==> src/rtl/reg_op_sequencer_pkg.sv <==
`default_nettype none
// ============================================================================
// Module      : reg_op_sequencer_pkg
// Description : Op-codes, state encoding and defaults shared by the
//               register-operation sequencer.
// Revision    : 1.0 - initial release
// ============================================================================
package reg_op_sequencer_pkg;

   localparam int WIDTH_DEF = 4;
   localparam int CNT_W_DEF = 2;

   localparam logic [2:0] OP_NOP = 3'd0;
   localparam logic [2:0] OP_CLR = 3'd1;
   localparam logic [2:0] OP_LD  = 3'd2;
   localparam logic [2:0] OP_INC = 3'd3;
   localparam logic [2:0] OP_DEC = 3'd4;
   localparam logic [2:0] OP_SHR = 3'd5;
   localparam logic [2:0] OP_SHL = 3'd6;
   localparam logic [2:0] OP_ROR = 3'd7;

   typedef enum logic [1:0] {
      ST_IDLE = 2'd0,
      ST_RUN  = 2'd1,
      ST_DONE = 2'd2
   } state_e;

   // CLR and LD are idempotent, so repeating them is pointless
   function automatic logic is_single_step(input logic [2:0] op);
      return (op == OP_CLR) || (op == OP_LD);
   endfunction

endpackage
`default_nettype wire

==> src/rtl/reg_op_sequencer.sv <==
`default_nettype none
// ============================================================================
// Module      : reg_op_sequencer
// Description : Accepts one register command per valid/ready handshake and
//               expands it into one register strobe per cycle for
//               cmd_cnt+1 steps, then pulses done for one cycle.
// Revision    : 1.0 - initial release
// ============================================================================
module reg_op_sequencer
   import reg_op_sequencer_pkg::*;
#(
   parameter int WIDTH = WIDTH_DEF,
   parameter int CNT_W = CNT_W_DEF
) (
   input  logic             clk,
   input  logic             rst_n,
   input  logic             cmd_valid,
   output logic             cmd_ready,
   input  logic [2:0]       cmd_op,
   input  logic [WIDTH-1:0] cmd_data,
   input  logic [CNT_W-1:0] cmd_cnt,
   input  logic [WIDTH-1:0] reg_q,
   output logic             cl,
   output logic             ld,
   output logic             inc,
   output logic             dec,
   output logic             sr,
   output logic             sl,
   output logic [WIDTH-1:0] in,
   output logic             ir,
   output logic             il,
   output logic             done
);

   state_e           state_q, state_d;
   logic [2:0]       op_q,    op_d;
   logic [WIDTH-1:0] data_q,  data_d;
   logic [CNT_W-1:0] cnt_q,   cnt_d;

   // Only the LSB of the register feeds back (rotate-right wrap bit)
   logic unused_reg_hi;
   assign unused_reg_hi = ^reg_q[WIDTH-1:1];

   // Next-state and latched-field computation
   always_comb begin
      state_d = state_q;
      op_d    = op_q;
      data_d  = data_q;
      cnt_d   = cnt_q;
      case (state_q)
         ST_IDLE: begin
            if (cmd_valid) begin
               op_d    = cmd_op;
               data_d  = cmd_data;
               cnt_d   = is_single_step(cmd_op) ? '0 : cmd_cnt;
               state_d = (cmd_op == OP_NOP) ? ST_DONE : ST_RUN;
            end
         end
         ST_RUN: begin
            // Last step is the one that observes a zero remaining count
            if (cnt_q == '0) begin
               state_d = ST_DONE;
            end else begin
               cnt_d = cnt_q - CNT_W'(1);
            end
         end
         ST_DONE: begin
            state_d = ST_IDLE;
         end
         default: begin
            state_d = ST_IDLE;
         end
      endcase
   end

   // State and latched command registers, asynchronously cleared
   always_ff @(posedge clk or negedge rst_n) begin
      if (!rst_n) begin
         state_q <= ST_IDLE;
         op_q    <= OP_NOP;
         data_q  <= '0;
         cnt_q   <= '0;
      end else begin
         state_q <= state_d;
         op_q    <= op_d;
         data_q  <= data_d;
         cnt_q   <= cnt_d;
      end
   end

   // Strobe decode from registered state; ROR's ir follows reg_q live so each
   // rotate step sees the value produced by the previous one
   always_comb begin
      cl        = 1'b0;
      ld        = 1'b0;
      inc       = 1'b0;
      dec       = 1'b0;
      sr        = 1'b0;
      sl        = 1'b0;
      in        = '0;
      ir        = 1'b0;
      il        = 1'b0;
      cmd_ready = (state_q == ST_IDLE);
      done      = (state_q == ST_DONE);
      if (state_q == ST_RUN) begin
         case (op_q)
            OP_CLR: cl = 1'b1;
            OP_LD: begin
               ld = 1'b1;
               in = data_q;
            end
            OP_INC: inc = 1'b1;
            OP_DEC: dec = 1'b1;
            OP_SHR: begin
               sr = 1'b1;
               ir = data_q[0];
            end
            OP_SHL: begin
               sl = 1'b1;
               il = data_q[0];
            end
            OP_ROR: begin
               sr = 1'b1;
               ir = reg_q[0];
            end
            default: ;
         endcase
      end
   end

endmodule
`default_nettype wire

==> config.mk <==
export PLATFORM = ihp-sg13g2
export DESIGN_NAME = reg_op_sequencer
export DESIGN_NICKNAME = d
export VERILOG_FILES = /design/src/rtl/reg_op_sequencer_pkg.sv /design/src/rtl/reg_op_sequencer.sv
export SDC_FILE = /design/constraint.sdc
export NUM_CORES = 1
export LEC_CHECK = 0
export ABC_AREA = 1
export BUFFER_PORTS_ARGS = -buffer_cell sg13g2_buf_1
export CAP_MARGIN = 25
export CORE_AREA = 25 25 88 91
export DETAILED_ROUTE_END_ITERATION = 16
export DIE_AREA = 0 0 113 116
export PLACE_DENSITY_LB_ADDON = 0.12
export RECOVER_POWER = 50
export SYNTH_ARGS = -nofsm -noshare
export SYNTH_HDL_FRONTEND = slang
export SYNTH_SLANG_ARGS = --single-unit
==> constraint.sdc <==
create_clock -name clk -period 0.8 [get_ports clk]
set_input_delay 0.2 -clock clk [delete_from_list [all_inputs] [get_ports clk]]
set_output_delay 0.2 -clock clk [all_outputs]
set_load 0.005 [all_outputs]
==> results.json, run 1 <==
{
  "outcome": "finished with violations",
  "violations": "negative setup slack",
  "layout-drive-gt1-share_pct": 39.1,
  "clkTransAtPathRegs_ns": 0.07,
  "holdPathStages": 3,
  "worstReg2RegEnd": "cnt_q[1]",
  "grt-ovfl-total": 0,
  "post-route-drc-count": 0,
  "stdcell_area_um2": 1670,
  "area_growth_pct": 49.3,
  "min_from": "cmd_data[0]",
  "cts_buffer_depth": 2,
  "r2r_slack_ns": -0.11,
  "worst-setup-path-type": "register to primary output",
  "cts_num_sinks": 11,
  "fin_worst_skew_ns": 0.000916,
  "dr.pass1.iters": 4,
  "synthFlopType": "dfrbpq_1",
  "yosys_warnings": 1,
  "rsz0062_at_grt": "yes",
  "whs_endpoint": "data_q[0]",
  "clk_latency_ns": 0.16,
  "vias": 625,
  "required_ns": 0.60,
  "use_metal3_pct": 4.56,
  "placed_cell_area_um2": 1480,
  "synth_top_area_share_pct": 48.1,
  "synthTopCellsByCount": "15 x nand2_1, 11 x dfrbpq_1, 9 x inv_1, 8 x nor2_1, 5 x a21oi_1",
  "synthesis.area_um2": 1120,
  "dp_cells": 119,
  "syn_area_per_cell_um2": 14.5,
  "tightest_slew_ns": 0.229,
  "finalSetupViolCount": 25,
  "reg2reg_depth": 8,
  "cts_hold_buffers": 0,
  "slowest_delay_ns": 0.21,
  "p_per_area_nw_per_um2": 1620,
  "nFillCells": 271,
  "synth_comb_area_leader": "simple AND/OR/NAND/NOR gates",
  "antenna_found_initial": 0,
  "grt_max_degree": 9,
  "fp.dieW_um": 113,
  "wl_um": 2730,
  "synthXorXnorAreaFrac_pct": 0,
  "start_util_pct": 27.9,
  "postRouteAntennaNets": 0,
  "synth_top_area_cell": "dfrbpq_1",
  "grt_pass1_wl_um": 4270,
  "layout.nets": 145,
  "htree_levels": 1,
  "track_usage_pct": 3.04,
  "yosys.area_share.simple_pct": 30.8,
  "wl_per_cell_um": 21.4,
  "io_buffers": 26,
  "p_leak_nw": 152,
  "synth.most_common_cell": "nand2_1",
  "ys_seq_area_share_pct": 48.1,
  "layout.cells.non_filler": 128,
  "grt_use_metal4_pct": 0,
  "min_period_ns": 1.08,
  "tap_cells": 0,
  "critPathTopFamily": "simple AND/OR/NAND/NOR gates",
  "synth-seq-cells": 11,
  "grt_use_metal2_pct": 7.91,
  "root_buffer": "buf_2",
  "post_drt_via_cell_ratio": 4.88,
  "hold_slack_ns": 0.207,
  "die-area_um2": 13100,
  "grt_pass1_vias": 676,
  "rr_startpoint": "state_q[0]",
  "rows": 17,
  "hpwl_um": 2150,
  "drtIter0Drc": 23,
  "crit_fanout": 3,
  "holdCritPathClass": "primary input to register",
  "fmax_ghz": 0.928,
  "worstPathArrival_ns": 0.88,
  "finalCritPeriodShare_pct": 135,
  "cts_made_buffers": 3,
  "gp_congestion": 0.494,
  "synthCells": 77,
  "grt.busiest_layer": "Metal2",
  "crit_path_frequent_cell": "buf_2",
  "finalHoldViolations": 0,
  "ys_types": 18,
  "cp-end-kind": "primary output",
  "drv_fanout": 0,
  "slew_headroom_pct": 90.9,
  "ir_drop_mv": 30.1,
  "worst-path-buf-inv": 3,
  "synth_fp_nets": 93,
  "dp_slack_ns": -0.116,
  "diodes": 0,
  "synth_compound_area_share_pct": 7.29,
  "cp-start-kind": "register",
  "die_h_um": 116,
  "max-cap-violations": 0,
  "finalPower_w": 0.00270,
  "path_cells": "inv_4, nor2_2, buf_2, nand2_2, nor3_2, and2_1, buf_2",
  "worst_path_max_delay_cell": "dfrbpq_2",
  "synth.area.mux_share_pct": 6.48,
  "ys_top_cells_by_area": "dfrbpq_1 48%, nand2_1 9.7%, mux2_1 6.5%",
  "tritoncts": "done",
  "setup_ws_ns": -0.278,
  "io_pins": 30,
  "coreArea_um2": 4010,
  "finalMaxSlewViolations": 0
}
-- per-layer routing --
layer,wire length [µm],up-vias
Metal2,1610,264
Metal4,21,0
Metal3,1100,4
Metal1,-,357
Metal5,0,-
-- logic make-up after synthesis --
kind of cell	Yosys count
AOI/OAI and AO/OA	9
buffers and inverters	12
DFF	11
muxes	4
and+or+nand+nor	41
-- area by class of cell --
class                           count  area (µm²)  share of cell area, %
Inverter                           11        70.8                   4.23
Clock inverter                      1        5.44                  0.326
Multi-Input combinational cell     54         570                   34.1
Sequential cell                    11         541                   32.4
Timing Repair Buffer               48         457                   27.4
Clock buffer                        3        27.2                   1.63
-- state kept, by name (all words and copies together) (netlist names) --
| register | flops |
|---|---|
| op_q | 3 |
| state_q | 2 |
| cnt_q | 2 |
| data_q | 4 |
-- power breakdown --
part,switching [W],total (W),internal (W)
clock network,0.000118,0.000197,0.0000788
registers,0.000107,0.00122,0.00112
logic,0.000588,0.00128,0.000695
total,0.000813,0.00270,0.00189
-- layout by cell type, fill, tap and decap left out --
cell and instances:
inv_4 1, mux2_1 4, dfrbpq_1 10, inv_1 8, a21oi_1 2, buf_2 19, buf_8 4, a21oi_2 3
nand2b_1 1, nand2_1 11, o21ai_1 4, nor2b_1 2, buf_4 2, inv_2 3, nand2_2 5, nor2_1 5
and2_1 1, dfrbpq_2 1, nor2_2 6, nand3_1 4, nor2b_2 2, nor3_2 4, buf_1 26
-- through the flow --
stage	util (%)	setup TNS, ns
global placement	36.9	-0.960
CTS	40.8	-4.34
detailed placement	36.9	-1.05
finish	41.7	-4.12
global route	41.7	-6.19
floorplan	-	-0.174
-- repair_timing --
action,in CTS,in global routing
endpoints found under the setup margin,23,25
gates resized for setup,22,16
setup buffers,11,1
pin swaps,3,3
-- how the worst max path moves through the flow --
stage	startpoint	end	slack [ns]	cells past startpoint
after CTS	state_q[0]	in[1]	-0.30	8
final	state_q[0]	il	-0.28	7
after detailed placement	state_q[0]	in[0]	-0.12	8
after global placement	state_q[0]	in[0]	-0.11	8
after global routing	state_q[0]	in[2]	-0.40	8
after floorplan	state_q[0]	in[1]	-0.03	6
-- worst reg2reg max path, stage by stage (launching register included) --
cell      delay [ns]
dfrbpq_2        0.21
buf_1           0.08
buf_8           0.08
nor2_2          0.06
nand2_2         0.13
buf_4           0.12
o21ai_1         0.04
nand2_1         0.06
nand2_1         0.03
(Power assumes the default switching activity.)
==> inputs of run 2 (changes only) <==
Settings changed: PLACE_DENSITY from default to 0.64, PLACE_DENSITY_LB_ADDON 0.12 to default.
==> results.json, run 2 (synthesized netlist as in run 1, its figures left out) <==
{
  "outcome": "finished with violations",
  "violations": "negative setup slack",
  "postRouteAntennaNets": 0,
  "cp-start-kind": "register",
  "largest-register": "data_q",
  "finalHoldViolations": 0,
  "finalMaxSlewViolations": 0,
  "cts_made_buffers": 3,
  "layout.cells.non_filler": 133,
  "diodes": 0,
  "die_h_um": 116,
  "wl_um": 2740,
  "top_regs": "data_q x4, op_q x3",
  "grt_max_degree": 7,
  "rows": 17,
  "track_usage_pct": 2.94,
  "die-area_um2": 13100,
  "tightest_slew_ns": 0.196,
  "area_growth_pct": 50.4,
  "dp_cells": 120,
  "clk_latency_ns": 0.16,
  "hpwl_um": 2240,
  "min_period_ns": 1.12,
  "drv_fanout": 0,
  "cp-end-kind": "primary output",
  "worst-setup-path-type": "register to primary output",
  "coreArea_um2": 4010,
  "cts_num_sinks": 11,
  "wl_metal2_um": 1580,
  "layout.nets": 150,
  "root_buffer": "buf_2",
  "layout_commonest_cell": "buf_1",
  "gp_congestion": 0.503,
  "io_buffers": 26,
  "dp_slack_ns": -0.127,
  "grt_pass1_wl_um": 4190,
  "rsz0062_at_grt": "yes",
  "crit_fanout": 5,
  "tap_cells": 0,
  "vias": 664,
  "grt-ovfl-total": 0,
  "p_per_area_nw_per_um2": 1600,
  "fin_worst_skew_ns": 0.00160,
  "nFillCells": 254,
  "setup_ws_ns": -0.318,
  "clkTransAtPathRegs_ns": 0.06,
  "holdCritPathClass": "primary input to register",
  "finalCritPeriodShare_pct": 140,
  "p_leak_nw": 155,
  "required_ns": 0.60,
  "worstPathArrival_ns": 0.92,
  "start_util_pct": 27.9,
  "htree_levels": 1,
  "post-route-drc-count": 0,
  "grt_pass1_vias": 653,
  "layout-drive-gt1-share_pct": 32.3,
  "cts_buffer_depth": 2,
  "ir_drop_mv": 8.44,
  "fp.dieW_um": 113,
  "wl_metal3_um": 1090,
  "slew_headroom_pct": 92.2,
  "dr.pass1.iters": 4,
  "max-cap-violations": 0,
  "wl_per_cell_um": 20.6,
  "antenna_found_initial": 0,
  "layout_common_cells": "30 x buf_1, 19 x buf_2, 12 x nand2_1, 10 x dfrbpq_1, 9 x inv_1",
  "wl_metal4_um": 72,
  "finalSetupViolCount": 25,
  "fmax_ghz": 0.895,
  "io_pins": 30,
  "largest_reg_flops": 4,
  "drtIter0Drc": 37,
  "tritoncts": "done",
  "post_drt_via_cell_ratio": 4.99
}
run 2: changes by cell type in the layout (fill, tap and decap cells not counted), moves of 2 or more:
cell	change
a21oi_1	+2
a21oi_2	-2
buf_1	+4
nor2_1	+2
nor2_2	-2
nor2b_1	+2
nor2b_2	-2
run 2: final timing paths:
check                             from   endpoint  slack [ns]  depth (start not counted)
max                         state_q[0]      in[1]       -0.32                          8
min                        cmd_data[0]  data_q[0]        0.21                          3
max reg2reg                 state_q[0]    op_q[2]       -0.13                          7
min reg2reg                   cnt_q[1]   cnt_q[1]        0.32                          2
max in group asynchronous        rst_n  data_q[0]        0.33                          2
min in group asynchronous        rst_n   cnt_q[0]        0.36                          1
run 2: routing by layer:
layer,vias up,GRT usage [%],part of all wire [%]
Metal1,367,-,-
Metal2,281,7.84,58
Metal3,16,4.26,40
Metal4,0,0,2.6
Metal5,-,0,0
run 2: worst max-delay path, stage by stage, from the launching register on:
cell	delay, ns
dfrbpq_2	0.21
inv_4	0.03
nor2_2	0.09
inv_2	0.05
nor2_2	0.06
nand3_1	0.08
buf_4	0.10
nor2b_1	0.06
buf_2	0.08
run 2: repair_timing:
item / CTS / global route
gates cloned: 0 / 0
resized for setup: 13 / 15
setup buffers: 17 / 6
endpoints found under the setup margin: 22 / 25
pin swaps: 2 / 4
hold buffers: 0 / 0
run 2: report_power, final:
group	total [W]	internal (W)	switching (W)
clock	0.000193	0.0000787	0.000114
sequential	0.00123	0.00112	0.000111
combinational	0.00127	0.000686	0.000584
total	0.00269	0.00188	0.000809
run 2: cell type report:
class	instances	area, µm²	share of cell area, %
inverter	11	68.9	4.09
multi-input combinational	54	541	32.1
clock buffer	3	27.2	1.62
sequential	11	541	32.1
timing repair buffer	53	501	29.7
clock inverter	1	5.44	0.323
run 2: per-stage QoR:
stage	hold WS, ns	power (W)	utilization (%)	instance area, µm²	setup TNS [ns]
after floorplan	0.276	0.00179	-	1120	-0.174
after global placement	0.289	0.00219	36.8	1480	-0.831
after detailed placement	0.296	0.00222	36.8	1480	-1.09
after CTS	0.200	0.00259	40.1	1610	-4.49
after global routing	0.209	0.00287	42.0	1680	-6.38
final	0.206	0.00269	42.0	1680	-4.80
==> inputs of run 3 (changes only) <==
Settings changed: PLACE_DENSITY 0.64 to 0.62.
Clock period 0.8 ns to 1.2 ns, I/O delays scaled along.
==> results.json, run 3 (synthesized netlist as in run 1, its figures left out) <==
{
  "outcome": "finished with violations",
  "violations": "negative setup slack",
  "start_util_pct": 27.9,
  "grt_max_degree": 7,
  "cts_num_sinks": 11,
  "gp_congestion": 0.553,
  "layout_common_cells": "26 x buf_1, 16 x nand2_1, 10 x inv_1, 9 x buf_2, 9 x dfrbpq_1",
  "diodes": 0,
  "r2r_slack_ns": 0.25,
  "drtIter0Drc": 31,
  "tritoncts": "done",
  "largest_reg_flops": 4,
  "setup_ws_ns": -0.0138,
  "path_cells": "inv_4, nor2_2, inv_2, nor2_2, nand3_1, buf_4, nor2b_1, buf_2",
  "worst_path_max_delay_cell": "dfrbpq_2",
  "slowest_delay_ns": 0.21,
  "antenna_found_initial": 0,
  "worstReg2RegEnd": "data_q[2]",
  "tap_cells": 0,
  "drv_fanout": 0,
  "cp-start-kind": "register",
  "reg2reg_depth": 5,
  "wl_metal2_um": 1460,
  "top_regs": "data_q x4, op_q x3",
  "wl_metal4_um": 0,
  "multi_input_area_um2": 521,
  "finalSetupViolCount": 2,
  "holdPathStages": 3,
  "hpwl_um": 2050,
  "holdCritPathClass": "primary input to register",
  "io_buffers": 26,
  "post_drt_via_cell_ratio": 4.96,
  "postRouteAntennaNets": 0,
  "finalCritPeriodShare_pct": 101,
  "rr_startpoint": "state_q[0]",
  "p_leak_nw": 164,
  "area_growth_pct": 26.9,
  "seq_area_um2": 543,
  "ir_drop_mv": 7.87,
  "wl_per_cell_um": 21.8,
  "htree_levels": 1,
  "clk_latency_ns": 0.17,
  "die_h_um": 116,
  "wl_um": 2470,
  "fin_worst_skew_ns": 0.00499,
  "grt-ovfl-total": 0,
  "coreArea_um2": 4010,
  "min_from": "cmd_data[0]",
  "cp-end-kind": "primary output",
  "rows": 17,
  "fp.dieW_um": 113,
  "layout.nets": 130,
  "finalHoldViolations": 0,
  "utilization_pct": 35.4,
  "grt_pass1_vias": 565,
  "layout-drive-gt1-share_pct": 20.4,
  "largest-register": "data_q",
  "max-cap-violations": 0,
  "hold_slack_ns": 0.302,
  "cts_buffer_depth": 2,
  "fmax_ghz": 0.824,
  "rsz0062_at_grt": "yes",
  "wl_metal3_um": 1010,
  "grt_pass1_wl_um": 3600,
  "io_pins": 30,
  "clkTransAtPathRegs_ns": 0.07,
  "nFillCells": 282,
  "crit_path_frequent_cell": "nor2_2",
  "cts_hold_buffers": 0,
  "root_buffer": "buf_2",
  "required_ns": 0.90,
  "slew_headroom_pct": 93.5,
  "vias": 561,
  "track_usage_pct": 2.57,
  "die-area_um2": 13100,
  "worst-setup-path-type": "register to primary output",
  "cts_made_buffers": 3,
  "post-route-drc-count": 0,
  "p_per_area_nw_per_um2": 1070,
  "crit_fanout": 5,
  "finalMaxSlewViolations": 0,
  "dr.pass1.iters": 4,
  "min_period_ns": 1.21,
  "layout_commonest_cell": "buf_1",
  "tightest_slew_ns": 0.163,
  "whs_endpoint": "data_q[0]",
  "worstPathArrival_ns": 0.91
}
==> run 3: cell count changes in the layout (fill, tap and decap cells not counted), sizes merged <==
cell and change:
buf -20
==> run 3: where the power goes <==
part | total, W | switching (W) | internal [W]
logic | 0.000553 | 0.000290 | 0.000263
registers | 0.000840 | 0.0000928 | 0.000747
clock network | 0.000134 | 0.0000808 | 0.0000526
==> run 3: timing repair <==
action,CTS,global route
setup endpoints to repair,6,10
resized for setup,3,10
setup buffers,2,0
hold endpoints to repair,0,0
pin swaps,0,1
==> run 3: cell type report <==
type                       count  share of cell area [%]
inverter                      11                    4.73
clock buffer                   3                    1.92
multi-input combinational     54                    36.7
sequential                    11                    38.2
clock inverter                 1                   0.383
timing repair buffer          33                    18.1
==> run 3: per-stage QoR <==
step           area (µm²)   TNS, ns  std cells  power (W)  setup slack [ns]
4_1_cts              1390  -0.00117        113    0.00151          -0.00117
6_report             1420   -0.0224        113    0.00153           -0.0138
2_1_floorplan        1120         0         77    0.00119             0.235
5_1_grt              1420    -0.611        113    0.00164            -0.101
3_3_place_gp         1330         0        107    0.00134             0.126
3_5_place_dp         1330         0        107    0.00135             0.119
==> run 3: how the worst max path moves through the flow <==
stage | startpoint | end | slack (ns)
detailed placement | state_q[0] | in[2] | 0.12
floorplan | state_q[0] | in[0] | 0.24
CTS | state_q[0] | il | -0.001
finish | state_q[0] | in[3] | -0.01
global route | state_q[0] | in[3] | -0.10
global placement | state_q[0] | in[3] | 0.13
==> run 3: layer usage <==
metal   share of wire [%]  global-route usage (%)  vias to the layer above
Metal4                  0                       0                        0
Metal5                  0                       0                        -
Metal2                 59                    6.89                      232
Metal3                 41                    3.70                        0
Metal1                  -                       -                      329
==> run 3: worst max-delay path: cells and delay by family, from the launching register on <==
| kind | cells | cell delay, ns |
|---|---|---|
| flip-flops | 1 | 0.21 |
| buffers and inverters | 4 | 0.27 |
| AND/OR/NAND/NOR | 4 | 0.28 |
